<file path="config.mk">
export PLATFORM = asap7
export DESIGN_NAME = negedge_word_receiver
export DESIGN_NICKNAME = d
export VERILOG_FILES = /design/src/rtl/negedge_word_receiver.sv
export SDC_FILE = /design/constraint.sdc
export NUM_CORES = 1
export LEC_CHECK = 0
export ABC_AREA = 1
export BUFFER_PORTS_ARGS = -buffer_cell BUFx4_ASAP7_75t_R
export CAP_MARGIN = 15
export CORE_MARGIN = 1
export CORE_UTILIZATION = 55
export CORNER = BC
export DETAILED_ROUTE_END_ITERATION = 12
export GPL_TIMING_DRIVEN = 0
export PLACE_DENSITY = 0.85
export SKIP_CTS_REPAIR_TIMING = 1
export SYNTH_ARGS = -nofsm -noshare
export SYNTH_HDL_FRONTEND = slang
export SYNTH_SLANG_ARGS = --single-unit
</file>
<file path="constraint.sdc">
# times in ps, capacitances in fF
create_clock -name clk -period 375 [get_ports clk]
set_input_delay 18.75 -clock clk [delete_from_list [all_inputs] [get_ports clk]]
set_output_delay 18.75 -clock clk [all_outputs]
set_load 0.5 [all_outputs]
</file>
<file path="src/rtl/negedge_word_receiver.sv">
// negedge_word_receiver
// Posedge-side capture of a negedge-launched word stream into a small
// first-word-fall-through queue, drained by a valid/ready consumer.
// Optional build macro: NEGRX_OVF_STICKY_EN adds a sticky overflow flag
// that records any word offered while the queue was full.
module negedge_word_receiver #(
    parameter int unsigned WIDTH = 32,
    parameter int unsigned DEPTH = 4
) (
    input  logic                     clk,
    input  logic                     rst_n,
    input  logic                     in_valid,
    input  logic [WIDTH-1:0]         in_data,
    output logic                     in_ready,
    output logic                     out_valid,
    output logic [WIDTH-1:0]         out_data,
    input  logic                     out_ready,
    output logic [$clog2(DEPTH):0]   count,
    output logic                     ovf
);

    localparam int unsigned PTR_W = $clog2(DEPTH);
    localparam int unsigned CNT_W = PTR_W + 1;

    logic [WIDTH-1:0] mem_q [DEPTH];
    logic [PTR_W-1:0] wp_q, wp_d;
    logic [PTR_W-1:0] rp_q, rp_d;
    logic [CNT_W-1:0] count_q, count_d;
    logic             in_ready_q, in_ready_d;
    logic             out_valid_q, out_valid_d;
    logic [WIDTH-1:0] out_data_q, out_data_d;
    logic             push_c, pop_c;

    // Handshake decode, pointer/occupancy update and next head word.
    always_comb begin
        push_c      = in_valid & in_ready_q;
        pop_c       = out_ready & out_valid_q;
        wp_d        = wp_q;
        rp_d        = rp_q;
        count_d     = count_q;
        out_data_d  = '0;

        if (push_c) wp_d = wp_q + PTR_W'(1);
        if (pop_c)  rp_d = rp_q + PTR_W'(1);

        if (push_c && !pop_c)      count_d = count_q + CNT_W'(1);
        else if (pop_c && !push_c) count_d = count_q - CNT_W'(1);

        in_ready_d  = (count_d != CNT_W'(DEPTH));
        out_valid_d = (count_d != CNT_W'(0));

        // The new head is the word being written this edge when the
        // read pointer lands on the slot currently being filled.
        if (out_valid_d) begin
            if (push_c && (rp_d == wp_q)) out_data_d = in_data;
            else                          out_data_d = mem_q[rp_d];
        end
    end

    // Storage array; contents need no reset since out_data is gated.
    always_ff @(posedge clk) begin
        if (push_c) mem_q[wp_q] <= in_data;
    end

    // Control state and registered outputs.
    always_ff @(posedge clk or negedge rst_n) begin
        if (!rst_n) begin
            wp_q        <= '0;
            rp_q        <= '0;
            count_q     <= '0;
            in_ready_q  <= 1'b1;
            out_valid_q <= 1'b0;
            out_data_q  <= '0;
        end else begin
            wp_q        <= wp_d;
            rp_q        <= rp_d;
            count_q     <= count_d;
            in_ready_q  <= in_ready_d;
            out_valid_q <= out_valid_d;
            out_data_q  <= out_data_d;
        end
    end

    assign in_ready  = in_ready_q;
    assign out_valid = out_valid_q;
    assign out_data  = out_data_q;
    assign count     = count_q;

`ifdef NEGRX_OVF_STICKY_EN
    logic ovf_q;

    // Sticky flag: set on the first word offered while full.
    always_ff @(posedge clk or negedge rst_n) begin
        if (!rst_n)                       ovf_q <= 1'b0;
        else if (in_valid && !in_ready_q) ovf_q <= 1'b1;
    end

    assign ovf = ovf_q;
`else
    assign ovf = 1'b0;
`endif

endmodule

</file>
==> summary.txt <==
Logic synthesis
  • Synth Flop Type: DFFHQNx1
  • Asr flop ratio synth: 24.26%
  • Most frequent cell after synthesis: NAND2x1
  • Yosys reg bits: 169
  • Unique masters post-synth: 28
  • Post-synth top area cell: DFFHQNx1
  • Mapped Area: 130.1 µm²
  • Top post-synthesis cells by count: 197 x NAND2x1, 128 x DFFHQNx1, 128 x OA21x2
  • Mean area per synthesized cell: 0.1423 µm²
  • Post-synth top area share: 28.69%
  • Mapped Cells: 914
  • Top post-synthesis cells by area: DFFHQNx1 29%, NAND2x1 13%, DFFASRHQNx1 12%, OA21x2 10%, AOI21x1 9.0%
  • Synth warnings: 1
  • Sequential area share after synthesis: 40.64%

Critical path
  • R2R Setup Slk: 124 ps
  • Crit path largest cell delay: 60 ps
  • FF-to-FF path depth: 8
  • Crit path capture: out_data[20]
  • Crit Path Class: reg -> reg
  • CP Capture Type: flop
  • Crit path required time: 422 ps
  • Crit path DAT: 298 ps
  • RR Endpoint: out_data[20]
  • Setup crit start: out_valid
  • Crit path max-delay cell type: DFFASRHQNx1
  • Critical-path cell list: INVx4, NAND2x2, OAI21x1, BUFx3, XOR2x2, BUFx2, NAND3x1, AOI21x1
  • Worst-path maximum fanout: 10
  • Reg2reg start: out_valid
  • Startpoint types: flop

Timing
  • Max Fclk: 3.987 GHz
  • Setup TNS: 0 ps
  • Fin Clk Skew: 3.635 ps
  • Slew Limit Headroom: 56.13%
  • Worst setup margin: 124.2 ps
  • Fin. Hold Viols: 0
  • Fin crit share: 66.89%
  • RSZ-0062 raised after global routing: no
  • Fin Hold WS: 4.181 ps
  • Final min period: 250.8 ps
  • Worst-Margin Slew: 140.4 ps
  • Slew Limit Fails: 0
  • Final setup vio count: 0

Clock tree
  • Htree depth: 4
  • Num Clock Sinks: 169
  • CTS Root Cell: BUFx4
  • CTS tree: built
  • Clock Latency Late Sink: 63 ps
  • Clock tree buffer depth: 2
  • Num CTS Buffers: 17
  • Worst-path clk slew: 14 ps

Power and ir drop
  • Leak: 85.95 nW
  • Max rail drop VDD: 0.01201 V
  • Tot Pwr: 4.946 mW
  • P per Cell Area: 32380 nW/µm²

Cells and area
  • Nets: 1152
  • Ant. Diodes: 0
  • Post-route cell area: 152.7 µm²
  • Fill count: 1145
  • Share of cells above drive strength 1: 34.99%
  • Final Core Density: 65.87%
  • Area grow syn2layout: 17.40%
  • Finished Layout Cells: 1241

GRT
  • GR Util All Layers: 10.49%
  • Number of global-route vias before repair: 7913
  • First-pass GRT wire length: 4053 µm
  • Largest net degree at the start of global routing: 42
  • GRT Residual Overflow: 0

Route
  • Routed Wire Length: 2590 µm
  • Initial DRC count: 80
  • Vias: 8751
  • First drt pass iteration count: 4
  • Routed len/inst: 2.087 µm
  • Vias per cell: 7.052
  • DRT antenna net count: 0
  • # DRC: 0

Placement
  • Post-DP HPWL: 1732 µm
  • Placed insts: 1138
  • I/O Buffers: 72
  • Setup WS pre-CTS: 130.2 ps
  • Post-DP Area: 142.5 µm²
  • Final RePlAce weighted congestion: 0.5739

Die
  • DIE WIDTH: 17.38 µm
  • Die area: 302.0 µm²
  • Initial Utilization: 56.11%
  • Number of core rows: 56
  • I/O pins: 74
  • Die height: 17.38 µm
  • Core Box Area: 231.9 µm²

Status
  • Outcome: finished, final reports clean

Flow run
  • Max_cap viols: 0

Min path
  • Hold WC Path Type: in -> reg
[metal layers]
layer	wire length (µm)	up-vias	GRT usage, %	part of all wire [%]
M1	-	3394	-	-
M3	1319	482	21.49	51
M4	241	76	2.218	9.3
M7	0	-	0	0
M6	0	0	0	0
M5	70	0	2.537	2.7
M2	958	4799	24.82	37
[cell families (layout without fill, tap and decap cells)]
family	after synthesis	count (layout)	synth area share [%]
compound gates	300	300	25.40
xor+xnor	6	6	0.7509
buf+inv	124	299	6.332
flops	169	169	40.64
other cells	2	42	0.06724
simple gates	313	313	26.82
[cell usage in the layout, fill, tap and decap left out, types with 2 or more instances in the layout]
| master | instances |
|---|---|
| AND2x2 | 2 |
| AO21x1 | 3 |
| AOI21x1 | 100 |
| BUFx10 | 16 |
| BUFx12 | 2 |
| BUFx2 | 132 |
| BUFx3 | 11 |
| BUFx4 | 73 |
| BUFx4f | 4 |
| BUFx5 | 4 |
| DFFASRHQNx1 | 41 |
| DFFHQNx1 | 128 |
| INVx1 | 44 |
| INVx2 | 2 |
| INVx3 | 2 |
| INVx4 | 4 |
| INVx5 | 3 |
| NAND2x1 | 197 |
| NAND2x2 | 2 |
| NAND3x1 | 35 |
| NOR2x1 | 6 |
| NOR2x2 | 2 |
| NOR3x1 | 64 |
| OA21x2 | 128 |
| OAI21x1 | 69 |
| OR4x1 | 4 |
| TIEHIx1 | 41 |
| XOR2x2 | 4 |
[critical path, delay by kind of cell (launching register included)]
kind / cells / cell delay (ps)
buffers and inverters: 3 / 74
and+or+nand+nor: 2 / 30
AOI/OAI and AO/OA: 2 / 24
DFF: 1 / 60
xor gates and xnor gates: 1 / 38
[flip-flops by register name (all words and copies together), names as in the netlist]
name,cells
count,3
mem_q,128
out_data,32
in_ready,1
rp_q,2
wp_q,2
out_valid,1
[where the power goes]
group	switching, mW	internal, mW	total [mW]	leakage, nW
clock	0.269	0.332	0.601	4.62
combinational	1.53	1.22	2.75	58.2
sequential	0.283	1.31	1.59	23.1
[worst min path at each step]
stage,startpoint,to,slack (ps),cells past startpoint
finish,in_data[14],mem_q[0][14],4,4
global route,in_data[18],mem_q[3][18],2,4
CTS,rst_n,out_data[5],-32,1
detailed placement,rst_n,out_data[5],34,1
global placement,rst_n,out_data[5],34,1
floorplan,rst_n,in_ready,-7,0
[cell type report]
class / count / area [µm²] / share of cell area, %
Clock inverter: 8 / 0.7144 / 0.4677
Timing Repair Buffer: 143 / 12.52 / 8.200
Sequential cell: 169 / 52.87 / 34.61
Buffer: 77 / 6.109 / 4.000
Tap cell: 112 / 3.266 / 2.138
Multi-Input combinational cell: 619 / 68.91 / 45.11
Clock buffer: 24 / 4.389 / 2.873
Inverter: 47 / 2.129 / 1.394
Tie cell: 42 / 1.837 / 1.203
Power figures use the tool's default switching activity.
